File: config.mk
export PLATFORM = ihp-sg13g2
export DESIGN_NAME = rr_arb8way16
export DESIGN_NICKNAME = d
export VERILOG_FILES = /design/src/rtl/rr_arb8way16.sv
export SDC_FILE = /design/constraint.sdc
export NUM_CORES = 1
export LEC_CHECK = 0
export ABC_AREA = 1
export BUFFER_PORTS_ARGS = -buffer_cell sg13g2_buf_2
export CAP_MARGIN = 20
export CELL_PAD_IN_SITES_DETAIL_PLACEMENT = 1
export CELL_PAD_IN_SITES_GLOBAL_PLACEMENT = 1
export CORE_ASPECT_RATIO = 1.1
export CORE_UTILIZATION = 32
export CTS_CLUSTER_DIAMETER = 50
export CTS_CLUSTER_SIZE = 8
export DETAILED_ROUTE_END_ITERATION = 8
export GPL_ROUTABILITY_DRIVEN = 0
export PLACE_DENSITY_LB_ADDON = 0.1
export REMOVE_ABC_BUFFERS = 1
export SLEW_MARGIN = 20
export SYNTH_ARGS = -nofsm -noshare
export SYNTH_HDL_FRONTEND = slang
export SYNTH_SLANG_ARGS = --single-unit
File: constraint.sdc
create_clock -name clk -period 2.3 [get_ports clk]
set_clock_uncertainty 0.2 [all_clocks]
set_input_delay 0 -clock clk [delete_from_list [all_inputs] [get_ports clk]]
set_output_delay 0 -clock clk [all_outputs]
set_load 0.01 [all_outputs]
File: src/rtl/rr_arb8way16.sv
// Round-robin arbiter: 8 lanes share one WIDTH-bit output register.
// The output register uses valid/ready flow control.

module rr_arb8way16_lane #(
    parameter int IDX = 0
) (
    input  logic       req,
    input  logic [2:0] ptr,
    output logic       hi
);
    // Lane is in the upper (first-searched) half of the rotated priority order.
    assign hi = req && (3'(IDX) >= ptr);
endmodule

module rr_arb8way16 #(
    parameter int WIDTH = 16
) (
    input  logic               clk,
    input  logic               reset,
    input  logic [7:0]         req,
    input  logic [8*WIDTH-1:0] data,
    output logic [7:0]         ack,
    output logic               out_valid,
    input  logic               out_ready,
    output logic [WIDTH-1:0]   out_data,
    output logic [2:0]         out_sel,
    output logic               busy
);
    typedef enum logic {EMPTY, FULL} state_t;

    state_t                  state, state_nxt;
    logic [2:0]              ptr;
    logic [7:0]              hi_req;
    logic [7:0][WIDTH-1:0]   lane_data;
    logic [2:0]              w_hi, w_lo, win;
    logic                    load;

    assign lane_data = data;

    for (genvar i = 0; i < 8; i++) begin : g_lane
        rr_arb8way16_lane #(.IDX(i)) u_lane (
            .req (req[i]),
            .ptr (ptr),
            .hi  (hi_req[i])
        );
    end

    // Lowest index at or above ptr wins; otherwise wrap to lowest requester overall.
    always_comb begin
        w_hi = 3'd0;
        w_lo = 3'd0;
        for (int i = 7; i >= 0; i--) begin
            if (hi_req[i]) w_hi = 3'(i);
            if (req[i])    w_lo = 3'(i);
        end
        win = (|hi_req) ? w_hi : w_lo;
    end

    assign load = (|req) && (state == EMPTY || out_ready) && !reset;

    always_comb begin
        ack = 8'd0;
        if (load) ack[win] = 1'b1;
    end

    always_comb begin
        state_nxt = state;
        if (load)
            state_nxt = FULL;
        else if (state == FULL && out_ready)
            state_nxt = EMPTY;
    end

    always_ff @(posedge clk or posedge reset) begin
        if (reset) begin
            state    <= EMPTY;
            ptr      <= 3'd0;
            out_data <= '0;
            out_sel  <= 3'd0;
        end else begin
            state <= state_nxt;
            if (load) begin
                out_data <= lane_data[win];
                out_sel  <= win;
                ptr      <= win + 3'd1;
            end
        end
    end

    assign out_valid = (state == FULL);
    assign busy      = out_valid;
endmodule

==> metrics.txt, run 1 <==
# TYPE chip_impl_metric gauge
chip_impl_metric{name="syn_area_per_cell",unit="sq um"} 11.0
chip_impl_metric{name="max_freq",unit="GHz"} 0.447
chip_impl_metric{name="dr_total_vias",unit=""} 4062
chip_impl_info{name="worstHoldPathType",value="in2reg"} 1
chip_impl_info{name="worstHoldStart",value="data[113]"} 1
chip_impl_metric{name="worst-endpoint-arrival",unit="ns"} 2.12
chip_impl_metric{name="synth-warning-count",unit=""} 1
chip_impl_metric{name="power.share.clock",unit=""} 0.057
chip_impl_metric{name="die-height",unit="microns"} 157
chip_impl_metric{name="worst_rel_slew_slack",unit=""} 0.887
chip_impl_metric{name="power.total",unit="mW"} 3.23
chip_impl_metric{name="grt_start_max_net_pins",unit=""} 9
chip_impl_metric{name="finalCoreUtilization",unit=""} 0.608
chip_impl_info{name="path_class",value="reg2reg"} 1
chip_impl_metric{name="setup_violations",unit=""} 0
chip_impl_metric{name="routed_wirelength",unit="microns"} 21800
chip_impl_metric{name="final_clock_period_utilization_by_the_worst_path",unit=""} 0.973
chip_impl_metric{name="worst-path-max-fanout",unit=""} 7
chip_impl_metric{name="ratio_of_routed_vias_to_standard_cells",unit=""} 5.75
chip_impl_info{name="rsz_0062_raised_after_global_routing",value="yes"} 1
chip_impl_metric{name="final_cell_count_no_fill",unit=""} 706
chip_impl_metric{name="pin_count",unit=""} 168
chip_impl_metric{name="cts_buffer_count",unit=""} 5
chip_impl_metric{name="areaGrowthSynthToFinish",unit="%"} 81.3
chip_impl_metric{name="required_time_of_the_critical_path",unit="ns"} 2.18
chip_impl_metric{name="grt_first_pass_wirelength",unit="microns"} 31600
chip_impl_metric{name="cts_num_sinks",unit=""} 23
chip_impl_info{name="rr_endpoint",value="out_data[9]$_DFFE_PP0P_"} 1
chip_impl_info{name="hold_path_end",value="out_data[1]$_DFFE_PP0P_"} 1
chip_impl_metric{name="initial_core_util",unit=""} 0.335
chip_impl_metric{name="number_of_cells_on_the_worst_hold_path",unit=""} 7
chip_impl_metric{name="share_seq_of_total_power",unit=""} 0.268
chip_impl_info{name="mostFrequentLayoutCell",value="sg13g2_buf_2"} 1
chip_impl_metric{name="clock_pin_slew_on_the_worst_setup_and_hold_paths",unit="ns"} 0.05
chip_impl_metric{name="num_tap_cells",unit=""} 0
chip_impl_metric{name="drc",unit=""} 0
chip_impl_metric{name="finalCriticalPeriod",unit="ns"} 2.24
chip_impl_metric{name="final_layout_size_suffix_gt1_frac",unit=""} 0.279
chip_impl_metric{name="grt_pass1_vias",unit=""} 4130
chip_impl_metric{name="fanout_violations",unit=""} 0
chip_impl_metric{name="wire_per_inst",unit="microns"} 30.9
chip_impl_info{name="critical_path.endpoint_type",value="register"} 1
chip_impl_metric{name="synthDistinctLibCells",unit=""} 23
chip_impl_metric{name="reg2reg_setup_slack",unit="ns"} 0.06
chip_impl_info{name="cts_root_buf",value="sg13g2_buf_4"} 1
chip_impl_info{name="layout_common_cells",value="174 x sg13g2_buf_2, 114 x sg13g2_dlygate4sd3_1, 102 x sg13g2_nand2_1"} 1
chip_impl_metric{name="whs",unit="ns"} 0.0205
chip_impl_metric{name="leakage_power",unit="nW"} 300
chip_impl_info{name="setup.worst_path.start_class",value="register"} 1
chip_impl_metric{name="post_dp_hpwl",unit="microns"} 14100
chip_impl_metric{name="ys_seq_elements",unit=""} 23
chip_impl_metric{name="cts.htree.levels",unit=""} 2
chip_impl_metric{name="number_of_max_cap_violations",unit=""} 0
chip_impl_metric{name="hold_viol",unit=""} 0
chip_impl_metric{name="global_route.usage.total",unit=""} 0.127
chip_impl_metric{name="first_iter_violations",unit=""} 315
chip_impl_info{name="timing.rr.start",value="ptr[2]$_DFFE_PP0P_"} 1
chip_impl_metric{name="timing_worst_slew_pin_value",unit="ns"} 0.284
chip_impl_metric{name="internal_power",unit="mW"} 1.82
chip_impl_metric{name="core_region_area",unit="sq um"} 12900
chip_impl_metric{name="drtPass1Iterations",unit=""} 4
chip_impl_metric{name="max-vdd-ir-drop",unit="uV"} 5630
chip_impl_info{name="status",value="completed"} 1
chip_impl_metric{name="globalRoute.totalOverflow",unit=""} 0
chip_impl_metric{name="insertedDiodeCount",unit=""} 0
chip_impl_metric{name="final-max-slew-violation-count",unit=""} 0
chip_impl_metric{name="dp.cells",unit=""} 575
chip_impl_metric{name="power_density",unit="nW/um^2"} 410
chip_impl_info{name="cts_tree",value="built"} 1
chip_impl_metric{name="synth_cells",unit=""} 396
chip_impl_metric{name="fp.dieArea",unit="sq um"} 22900
chip_impl_metric{name="rows",unit=""} 31
chip_impl_info{name="critical_path_origin",value="ptr[2]$_DFFE_PP0P_"} 1
chip_impl_metric{name="clkLatencyLatePin",unit="ns"} 0.19
chip_impl_metric{name="netlist_area",unit="sq um"} 4340
chip_impl_metric{name="buffer_ports.inserted",unit=""} 167
chip_impl_metric{name="power.net_switching",unit="mW"} 1.41
chip_impl_metric{name="power_share_of_the_combinational_group",unit=""} 0.675
chip_impl_metric{name="ys_seq_area_frac",unit=""} 0.260
chip_impl_metric{name="grt_antenna_before_repair",unit=""} 0
chip_impl_metric{name="p_sw_frac",unit=""} 0.436
chip_impl_metric{name="floorplan.die.width",unit="microns"} 146
chip_impl_metric{name="cts.path.max_buffers",unit=""} 2
chip_impl_metric{name="reg2regPathDepth",unit=""} 17
chip_impl_metric{name="finalNetCount",unit=""} 846
chip_impl_metric{name="antenna_left",unit=""} 0
[area by class of cell]
| type | count | area (sq um) |
|---|---|---|
| clock inverter | 1 | 5.44 |
| multi-input combinational | 327 | 2790 |
| fill | 1005 | 5070 |
| timing repair buffer | 330 | 3750 |
| sequential | 23 | 1130 |
| inverter | 20 | 122 |
| clock buffer | 5 | 72.6 |
[flip-flops by register name (all words and copies together), names as in the netlist]
| name | flops |
|---|---|
| ptr | 3 |
| busy | 1 |
| out_sel | 3 |
| out_data | 16 |
[logic make-up after synthesis]
logic type | after synthesis | synth area share
AOI/OAI and AO/OA | 55 | 0.120
and+or+nand+nor | 272 | 0.522
DFF | 23 | 0.260
buffers and inverters | 46 | 0.0991
[power groups by stage]
| stage | Combinational (mW) | Sequential, mW | Clock [mW] |
|---|---|---|---|
| final | 2.18 | 0.865 | 0.183 |
| after global routing | 2.40 | 0.880 | 0.204 |
| after CTS | 2.00 | 0.859 | 0.187 |
| after detailed placement | 1.69 | 0.862 | 0 |
| after global placement | 1.66 | 0.859 | 0 |
| after floorplan | 0.949 | 0.883 | 0 |
[routing by layer]
layer,wire (microns),global-route usage,part of all wire,vias up
Metal1,-,-,-,1927
Metal2,12100,0.357,0.55,1908
Metal3,7960,0.162,0.37,225
Metal4,1710,0.0175,0.078,2
Metal5,23,0,0.0011,-
[worst max-delay path by stage]
stage | end | slack [ns]
6_report | out_data[9]$_DFFE_PP0P_ | 0.06
5_1_grt | out_data[0]$_DFFE_PP0P_ | -0.08
4_1_cts | out_data[9]$_DFFE_PP0P_ | 0.03
3_5_place_dp | out_data[14]$_DFFE_PP0P_ | 0.30
3_3_place_gp | out_data[15]$_DFFE_PP0P_ | 0.40
2_1_floorplan | out_data[3]$_DFFE_PP0P_ | -0.18
[through the flow]
stage | setup TNS, ns | area (sq um) | setup WS (ns)
final | 0 | 7870 | 0.0617
after global routing | -0.178 | 7870 | -0.0792
after CTS | 0 | 7770 | 0.0255
after detailed placement | 0 | 5830 | 0.301
after global placement | 0 | 5830 | 0.399
after floorplan | -2.05 | 4030 | -0.180
[synth_stat cells]
cell type | number | area share
sg13g2_buf_2 | 6 | 0.013
sg13g2_inv_1 | 16 | 0.020
sg13g2_inv_2 | 3 | 0.0050
sg13g2_a21oi_1 | 39 | 0.082
sg13g2_buf_4 | 4 | 0.013
sg13g2_inv_4 | 1 | 0.0025
sg13g2_nand2_2 | 6 | 0.015
sg13g2_a22oi_1 | 4 | 0.010
sg13g2_dfrbpq_1 | 23 | 0.26
sg13g2_nand2b_2 | 1 | 0.0033
sg13g2_a21oi_2 | 1 | 0.0033
sg13g2_nand4_1 | 20 | 0.050
sg13g2_nand2_1 | 103 | 0.17
sg13g2_nand3_1 | 29 | 0.061
sg13g2_nand2b_1 | 2 | 0.0042
sg13g2_o21ai_1 | 9 | 0.019
sg13g2_nor3_1 | 9 | 0.019
sg13g2_a21o_1 | 2 | 0.0059
sg13g2_nor2_1 | 39 | 0.065
sg13g2_nor2_2 | 1 | 0.0025
sg13g2_buf_1 | 11 | 0.018
sg13g2_nor2b_1 | 62 | 0.13
sg13g2_buf_8 | 5 | 0.027
[critical path, cell delays in order (launching register included)]
cell	delay (ns)
sg13g2_dfrbpq_1	0.21
sg13g2_inv_2	0.07
sg13g2_o21ai_1	0.13
sg13g2_nand2_1	0.09
sg13g2_nand2_1	0.05
sg13g2_nand2_1	0.05
sg13g2_nand2_1	0.04
sg13g2_nand2_1	0.07
sg13g2_nand2_2	0.10
sg13g2_nand3_1	0.13
sg13g2_buf_1	0.12
sg13g2_buf_2	0.12
sg13g2_nor2b_1	0.09
sg13g2_a21oi_1	0.07
sg13g2_dlygate4sd3_1	0.40
sg13g2_a21oi_1	0.08
sg13g2_nand2_1	0.06
sg13g2_nand2_1	0.04
[repair_timing]
action	CTS	global route
resized for setup	0	9
hold buffers	114	0
setup buffers	0	11
endpoints found under the hold margin	20	0
setup endpoints to repair	0	12
No activity file was read; power rests on OpenSTA's default activity.
==> inputs of run 2 (changes only) <==
- REMOVE_ABC_BUFFERS: 1 -> unset
==> run 2 against run 1 <==
  * The flow now finishes with violations (hold timing)
  * Clock power is 4% higher
  * Clock-buffer cell count stayed put
  * Setup slack better by 0.056 ns
  * Final area is 1.9% lower
  * Critical path depth is 1 lower
  * Combinational power is 3% lower
  * Fmax is 2.6% higher
  * Critical endpoint is now out_data[15]$_DFFE_PP0P_
  * Largest power group unchanged
==> metrics.txt, run 2 (same netlist as run 1, synthesis figures left out) <==
# TYPE chip_impl_metric gauge
chip_impl_metric{name="cts_buffer_count",unit=""} 5
chip_impl_metric{name="final_clock_period_utilization_by_the_worst_path",unit=""} 0.949
chip_impl_info{name="mostFrequentLayoutCell",value="sg13g2_buf_2"} 1
chip_impl_metric{name="synth_nets",unit=""} 535
chip_impl_metric{name="number_of_flip_flops_in_the_largest_register",unit=""} 16
chip_impl_metric{name="max-vdd-ir-drop",unit="uV"} 6920
chip_impl_info{name="worstHoldPathType",value="in2reg"} 1
chip_impl_metric{name="power_density",unit="nW/um^2"} 412
chip_impl_metric{name="drtPass1Iterations",unit=""} 5
chip_impl_metric{name="fp.dieArea",unit="sq um"} 22900
chip_impl_metric{name="globalRoute.totalOverflow",unit=""} 0
chip_impl_metric{name="finalWorstSetupSlack",unit="ns"} 0.117
chip_impl_metric{name="first_iter_violations",unit=""} 260
chip_impl_metric{name="cts.htree.levels",unit=""} 2
chip_impl_info{name="timing.rr.start",value="ptr[2]$_DFFE_PP0P_"} 1
chip_impl_info{name="setup.worst_path.start_class",value="register"} 1
chip_impl_metric{name="dr_total_vias",unit=""} 3912
chip_impl_metric{name="pre_cts_slack",unit="ns"} 0.210
chip_impl_metric{name="antenna_left",unit=""} 0
chip_impl_metric{name="whs",unit="ns"} -0.00518
chip_impl_metric{name="number_of_cells_on_the_worst_hold_path",unit=""} 7
chip_impl_info{name="layout_common_cells",value="172 x sg13g2_buf_2, 102 x sg13g2_nand2_1, 100 x sg13g2_dlygate4sd3_1"} 1
chip_impl_metric{name="required_time_of_the_critical_path",unit="ns"} 2.19
chip_impl_info{name="rr_endpoint",value="out_data[15]$_DFFE_PP0P_"} 1
chip_impl_metric{name="number_of_max_cap_violations",unit=""} 0
chip_impl_metric{name="num_tap_cells",unit=""} 0
chip_impl_metric{name="cts_num_sinks",unit=""} 23
chip_impl_metric{name="final_layout_size_suffix_gt1_frac",unit=""} 0.285
chip_impl_metric{name="cp.buffers_inverters",unit=""} 4
chip_impl_metric{name="final-max-slew-violation-count",unit=""} 0
chip_impl_metric{name="drc",unit=""} 0
chip_impl_metric{name="insertedDiodeCount",unit=""} 0
chip_impl_metric{name="reg2reg_setup_slack",unit="ns"} 0.12
chip_impl_metric{name="floorplan.die.width",unit="microns"} 146
chip_impl_metric{name="power.total",unit="mW"} 3.18
chip_impl_info{name="worst_path_most_repeated_cell",value="sg13g2_nand2_1"} 1
chip_impl_metric{name="worst_rel_slew_slack",unit=""} 0.803
chip_impl_metric{name="rows",unit=""} 31
chip_impl_metric{name="worst-path-max-fanout",unit=""} 7
chip_impl_metric{name="ratio_of_routed_vias_to_standard_cells",unit=""} 5.60
chip_impl_metric{name="areaGrowthSynthToFinish",unit="%"} 77.9
chip_impl_metric{name="timing.critical_path.slowest_cell_delay",unit="ns"} 0.39
chip_impl_metric{name="setup_violations",unit=""} 0
chip_impl_info{name="path_class",value="reg2reg"} 1
chip_impl_info{name="critical_path.endpoint_type",value="register"} 1
chip_impl_metric{name="finalCriticalPeriod",unit="ns"} 2.18
chip_impl_metric{name="buffer_ports.inserted",unit=""} 167
chip_impl_info{name="crit_path_top_delay_cell",value="sg13g2_dlygate4sd3_1"} 1
chip_impl_info{name="rsz_0062_raised_after_global_routing",value="yes"} 1
chip_impl_metric{name="core_region_area",unit="sq um"} 12900
chip_impl_info{name="cts_tree",value="built"} 1
chip_impl_metric{name="initial_core_util",unit=""} 0.335
chip_impl_metric{name="grt_antenna_before_repair",unit=""} 0
chip_impl_info{name="cts_root_buf",value="sg13g2_buf_4"} 1
chip_impl_metric{name="grt_start_max_net_pins",unit=""} 9
chip_impl_info{name="status",value="complete, but fails checks"} 1
chip_impl_metric{name="leakage_power",unit="nW"} 313
chip_impl_info{name="worstPathCellList",value="inv_2, o21ai_1, nand2_1, nand3_1, nand2b_2, nand2b_1, nand2_2, inv_4, nand3_1, buf_2, nor2b_1, a21oi_1, dlygate4sd3_1, a21oi_1, nand2_1, nand2_1"} 1
chip_impl_info{name="reg.largest.list",value="out_data (16), out_sel (3), ptr (3)"} 1
chip_impl_metric{name="die-height",unit="microns"} 157
chip_impl_info{name="worstHoldStart",value="data[117]"} 1
chip_impl_metric{name="post_dp_hpwl",unit="microns"} 14500
chip_impl_info{name="violations_in_the_final_reports",value="hold timing"} 1
chip_impl_info{name="max_flop_register",value="out_data"} 1
chip_impl_metric{name="timing_worst_slew_pin_value",unit="ns"} 0.494
chip_impl_metric{name="grt_pass1_vias",unit=""} 3957
chip_impl_info{name="hold_path_end",value="out_data[5]$_DFFE_PP0P_"} 1
chip_impl_metric{name="clkLatencyLatePin",unit="ns"} 0.20
chip_impl_metric{name="max_freq",unit="GHz"} 0.458
chip_impl_metric{name="pin_count",unit=""} 168
chip_impl_metric{name="cts.path.max_buffers",unit=""} 2
chip_impl_info{name="cpLargestDelayFamily",value="simple AND/OR/NAND/NOR gates"} 1
chip_impl_metric{name="routed_wirelength",unit="microns"} 21400
chip_impl_metric{name="worst-endpoint-arrival",unit="ns"} 2.07
chip_impl_metric{name="global_route.usage.total",unit=""} 0.125
chip_impl_metric{name="reg2regPathDepth",unit=""} 16
chip_impl_metric{name="finalNetCount",unit=""} 839
chip_impl_metric{name="wire_per_inst",unit="microns"} 30.6
chip_impl_metric{name="finalCoreUtilization",unit=""} 0.597
chip_impl_metric{name="clock_pin_slew_on_the_worst_setup_and_hold_paths",unit="ns"} 0.05
chip_impl_metric{name="fanout_violations",unit=""} 0
chip_impl_metric{name="hold_viol",unit=""} 1
chip_impl_metric{name="grt_first_pass_wirelength",unit="microns"} 31100
==> run 2: area by class of cell <==
class / count / area [sq um]
timing repair buffer: 323 / 3610
clock inverter: 1 / 5.44
fill: 978 / 5210
inverter: 20 / 120
multi-input combinational: 327 / 2790
clock buffer: 5 / 72.6
sequential: 23 / 1130
==> run 2: power by group <==
| group | internal [mW] | switching, mW | total [mW] |
|---|---|---|---|
| Combinational | 0.914 | 1.21 | 2.12 |
| Sequential | 0.793 | 0.0726 | 0.866 |
| Clock | 0.0820 | 0.109 | 0.191 |
==> run 2: how the worst max path moves through the flow <==
stage,cells after the start,from,endpoint
after floorplan,16,ptr[0]$_DFFE_PP0P_,out_data[12]$_DFFE_PP0P_
after global placement,15,ptr[0]$_DFFE_PP0P_,out_data[12]$_DFFE_PP0P_
after detailed placement,15,ptr[0]$_DFFE_PP0P_,out_data[12]$_DFFE_PP0P_
after CTS,16,ptr[0]$_DFFE_PP0P_,out_data[4]$_DFFE_PP0P_
after global routing,16,ptr[2]$_DFFE_PP0P_,out_data[12]$_DFFE_PP0P_
final,16,ptr[2]$_DFFE_PP0P_,out_data[15]$_DFFE_PP0P_
==> run 2: timing repair <==
action                     4_1_cts  5_1_grt
resized for setup                0       16
setup endpoints to repair        0        8
hold buffers                   100        0
setup buffers                    0       18
hold endpoints to repair        17        0
==> run 2: layer usage <==
metal | wire length [microns] | global-route usage | vias to the layer above
Metal5 | 0 | 0 | -
Metal4 | 716 | 0.00144 | 0
Metal3 | 8260 | 0.165 | 115
Metal2 | 12400 | 0.358 | 1878
Metal1 | - | - | 1919
==> run 2: tightest hold or removal path, delay by kind of cell <==
| family | cells | cell delay (ns) |
|---|---|---|
| and+or+nand+nor | 5 | 0.23 |
| buffers and inverters | 1 | 0.06 |
| AOI/OAI and AO/OA | 1 | 0.08 |
==> run 2: metrics by stage <==
stage	instance area [sq um]	TNS, ns	hold slack (ns)	std cells
floorplan	4340	0	-0.118	396
global placement	5830	0	-0.0455	575
detailed placement	5830	0	-0.0431	575
CTS	7540	0	0.0000147	681
global route	7720	-0.107	0.0220	699
finish	7720	0	-0.00518	699
==> inputs of run 3 (changes only) <==
- CORE_MARGIN: unset -> 25
- CORE_UTILIZATION: 32 -> 34
- clock period: 2.3 -> 2.8 ns (I/O delays scaled with it)
==> run 3 against run 2 <==
  * The run still ends with hold timing unresolved
  * Clock-buffer cell count stayed put
  * Critical path depth is 2 higher
  * Clock power is 20% lower
  * Sequential power is 18% lower
  * Combinational power is 3% lower
  * Setup slack worse by 0.026 ns
  * Via count is 6.5% higher
  * Fmax is 19% lower
  * Routed wire length is 11% higher
  * Utilization is 2.2 points higher
  * Sequential cell count stayed put
  * Register-to-register slack worse by 0.03 ns
  * Critical path type unchanged
==> metrics.txt, run 3 (same netlist as run 1, synthesis figures left out) <==
# TYPE chip_impl_metric gauge
chip_impl_info{name="cpLargestDelayFamily",value="buffers and inverters"} 1
chip_impl_metric{name="first_iter_violations",unit=""} 341
chip_impl_metric{name="dr_total_vias",unit=""} 4166
chip_impl_info{name="worstHoldPathType",value="in2reg"} 1
chip_impl_info{name="mostFrequentLayoutCell",value="sg13g2_buf_2"} 1
chip_impl_metric{name="max-vdd-ir-drop",unit="uV"} 4210
chip_impl_metric{name="leakage_power",unit="nW"} 271
chip_impl_metric{name="global_route.usage.total",unit=""} 0.118
chip_impl_info{name="setup.worst_path.start_class",value="register"} 1
chip_impl_metric{name="setup_violations",unit=""} 0
chip_impl_metric{name="antenna_left",unit=""} 0
chip_impl_metric{name="fanout_violations",unit=""} 0
chip_impl_info{name="critical_path.endpoint_type",value="register"} 1
chip_impl_metric{name="cts_num_sinks",unit=""} 23
chip_impl_metric{name="final.setup.tns",unit="ns"} 0
chip_impl_metric{name="grt_antenna_before_repair",unit=""} 0
chip_impl_metric{name="power_density",unit="nW/um^2"} 387
chip_impl_metric{name="finalInstanceArea",unit="sq um"} 7510
chip_impl_metric{name="clock_pin_slew_on_the_worst_setup_and_hold_paths",unit="ns"} 0.05
chip_impl_metric{name="cts_buffer_count",unit=""} 5
chip_impl_metric{name="fp.dieArea",unit="sq um"} 26600
chip_impl_info{name="layout_common_cells",value="172 x sg13g2_buf_2, 102 x sg13g2_nand2_1, 93 x sg13g2_dlygate4sd3_1"} 1
chip_impl_metric{name="drtPass1Iterations",unit=""} 4
chip_impl_metric{name="worst-path-max-fanout",unit=""} 7
chip_impl_metric{name="dp.cells",unit=""} 574
chip_impl_metric{name="rows",unit=""} 30
chip_impl_metric{name="insertedDiodeCount",unit=""} 0
chip_impl_metric{name="number_of_flip_flops_in_the_largest_register",unit=""} 16
chip_impl_info{name="max_flop_register",value="out_data"} 1
chip_impl_metric{name="worst_rel_slew_slack",unit=""} 0.897
chip_impl_metric{name="final-max-slew-violation-count",unit=""} 0
chip_impl_metric{name="die-height",unit="microns"} 168
chip_impl_metric{name="hold_viol",unit=""} 1
chip_impl_metric{name="final_layout_size_suffix_gt1_frac",unit=""} 0.280
chip_impl_metric{name="grt_pass1_vias",unit=""} 4053
chip_impl_metric{name="drc",unit=""} 0
chip_impl_metric{name="max_freq",unit="GHz"} 0.369
chip_impl_metric{name="whs",unit="ns"} -0.0248
chip_impl_metric{name="routed_wirelength",unit="microns"} 23700
chip_impl_metric{name="finalCoreUtilization",unit=""} 0.619
chip_impl_metric{name="post_dp_hpwl",unit="microns"} 15700
chip_impl_info{name="worstPathCellList",value="nand2_2, o21ai_1, nand2_2, nand3_1, nand2b_2, nand2b_1, nand2_2, inv_4, buf_2, nand2_2, buf_2, nor2b_1, a21oi_1, dlygate4sd3_1, nand2_1, dlygate4sd3_1, nand3_1, nand2_1"} 1
chip_impl_metric{name="timing.critical_path.slowest_cell_delay",unit="ns"} 0.42
chip_impl_info{name="worst_path_most_repeated_cell",value="sg13g2_nand2_2"} 1
chip_impl_metric{name="floorplan.die.width",unit="microns"} 158
chip_impl_metric{name="grt_first_pass_wirelength",unit="microns"} 33600
chip_impl_metric{name="finalNetCount",unit=""} 825
chip_impl_metric{name="initial_core_util",unit=""} 0.358
chip_impl_metric{name="cp.buffers_inverters",unit=""} 5
chip_impl_metric{name="buffer_ports.inserted",unit=""} 167
chip_impl_metric{name="globalRoute.totalOverflow",unit=""} 0
chip_impl_metric{name="cts.path.max_buffers",unit=""} 2
chip_impl_metric{name="num_tap_cells",unit=""} 0
chip_impl_metric{name="cts.htree.levels",unit=""} 2
chip_impl_metric{name="ratio_of_routed_vias_to_standard_cells",unit=""} 6.08
chip_impl_info{name="crit_path_top_delay_cell",value="sg13g2_dlygate4sd3_1"} 1
chip_impl_metric{name="finalCriticalPeriod",unit="ns"} 2.71
chip_impl_metric{name="pin_count",unit=""} 168
chip_impl_metric{name="areaGrowthSynthToFinish",unit="%"} 73.1
chip_impl_metric{name="required_time_of_the_critical_path",unit="ns"} 2.68
chip_impl_info{name="status",value="complete, but fails checks"} 1
chip_impl_metric{name="synth_nets",unit=""} 535
chip_impl_metric{name="cell_area_after_placement",unit="sq um"} 5810
chip_impl_metric{name="clkLatencyLatePin",unit="ns"} 0.20
chip_impl_info{name="cts_tree",value="built"} 1
chip_impl_info{name="rsz_0062_raised_after_global_routing",value="yes"} 1
chip_impl_metric{name="number_of_max_cap_violations",unit=""} 0
chip_impl_info{name="reg.largest.list",value="out_data (16), out_sel (3), ptr (3)"} 1
chip_impl_metric{name="grt_start_max_net_pins",unit=""} 9
chip_impl_metric{name="final_cell_count_no_fill",unit=""} 685
chip_impl_info{name="violations_in_the_final_reports",value="hold timing"} 1
chip_impl_info{name="cts_root_buf",value="sg13g2_buf_4"} 1
chip_impl_metric{name="final_clock_period_utilization_by_the_worst_path",unit=""} 0.967
chip_impl_info{name="path_class",value="reg2reg"} 1
chip_impl_metric{name="core_region_area",unit="sq um"} 12100
chip_impl_metric{name="worst-endpoint-arrival",unit="ns"} 2.59
chip_impl_metric{name="wire_per_inst",unit="microns"} 34.6
chip_impl_metric{name="timing_worst_slew_pin_value",unit="ns"} 0.258
==> run 3: changes by cell type in the layout (fill, tap and decap cells not counted), sizes merged <==
cell,delta
dlygate4sd3,-7
buf,-7
==> run 3: final cells by class <==
cell class	count	area [sq um]
flip-flops and latches	23	1130
inverters	20	120
clock inverters	1	5.44
repair buffers	309	3400
multi-input cells	327	2790
fillers	928	4620
clock buffers	5	72.6
==> run 3: path summary, 6_finish.rpt <==
| path | slack (ns) | from | cells past startpoint | to |
|---|---|---|---|---|
| max | 0.09 | ptr[1]$_DFFE_PP0P_ | 18 | out_data[14]$_DFFE_PP0P_ |
| min | -0.02 | data[48] | 6 | out_data[0]$_DFFE_PP0P_ |
| max reg2reg | 0.09 | ptr[1]$_DFFE_PP0P_ | 18 | out_data[14]$_DFFE_PP0P_ |
| min reg2reg | 0.10 | out_data[1]$_DFFE_PP0P_ | 2 | out_data[1]$_DFFE_PP0P_ |
| max in group asynchronous | 1.61 | reset | 5 | ptr[1]$_DFFE_PP0P_ |
| min in group asynchronous | 0.22 | reset | 3 | out_sel[0]$_DFFE_PP0P_ |
==> run 3: what timing repair did <==
| item | CTS | global route |
|---|---|---|
| endpoints found under the hold margin | 21 | 0 |
| setup buffers | 0 | 12 |
| hold buffers | 93 | 0 |
| endpoints found under the setup margin | 0 | 15 |
| resized for setup | 0 | 7 |
==> run 3: stage by stage <==
step / total power [mW] / setup slack, ns
floorplan: 1.67 / 1.18
global placement: 2.06 / 0.695
detailed placement: 2.11 / 0.571
CTS: 2.70 / 0.0304
global route: 3.12 / -0.0427
finish: 2.91 / 0.0915
==> run 3: power breakdown <==
group	switching (mW)	total, mW	internal [mW]
clock	0.0842	0.152	0.0672
sequential	0.0644	0.714	0.650
combinational	1.09	2.05	0.954
==> run 3: per-layer routing <==
metal   track usage  vias to the layer above  wire (microns)
Metal5            0                        -               0
Metal4      0.00777                        2            1880
Metal3        0.156                      288            9200
Metal2        0.324                     1992           12600
Metal1            -                     1884               -
==> run 3: worst reg2reg max path, delay by kind of cell (launching register included) <==
family | cells | stage delay [ns]
buffers and inverters | 5 | 1.11
AND/OR/NAND/NOR | 11 | 0.86
flip-flops | 1 | 0.22
AO/OA/AOI/OAI | 2 | 0.20
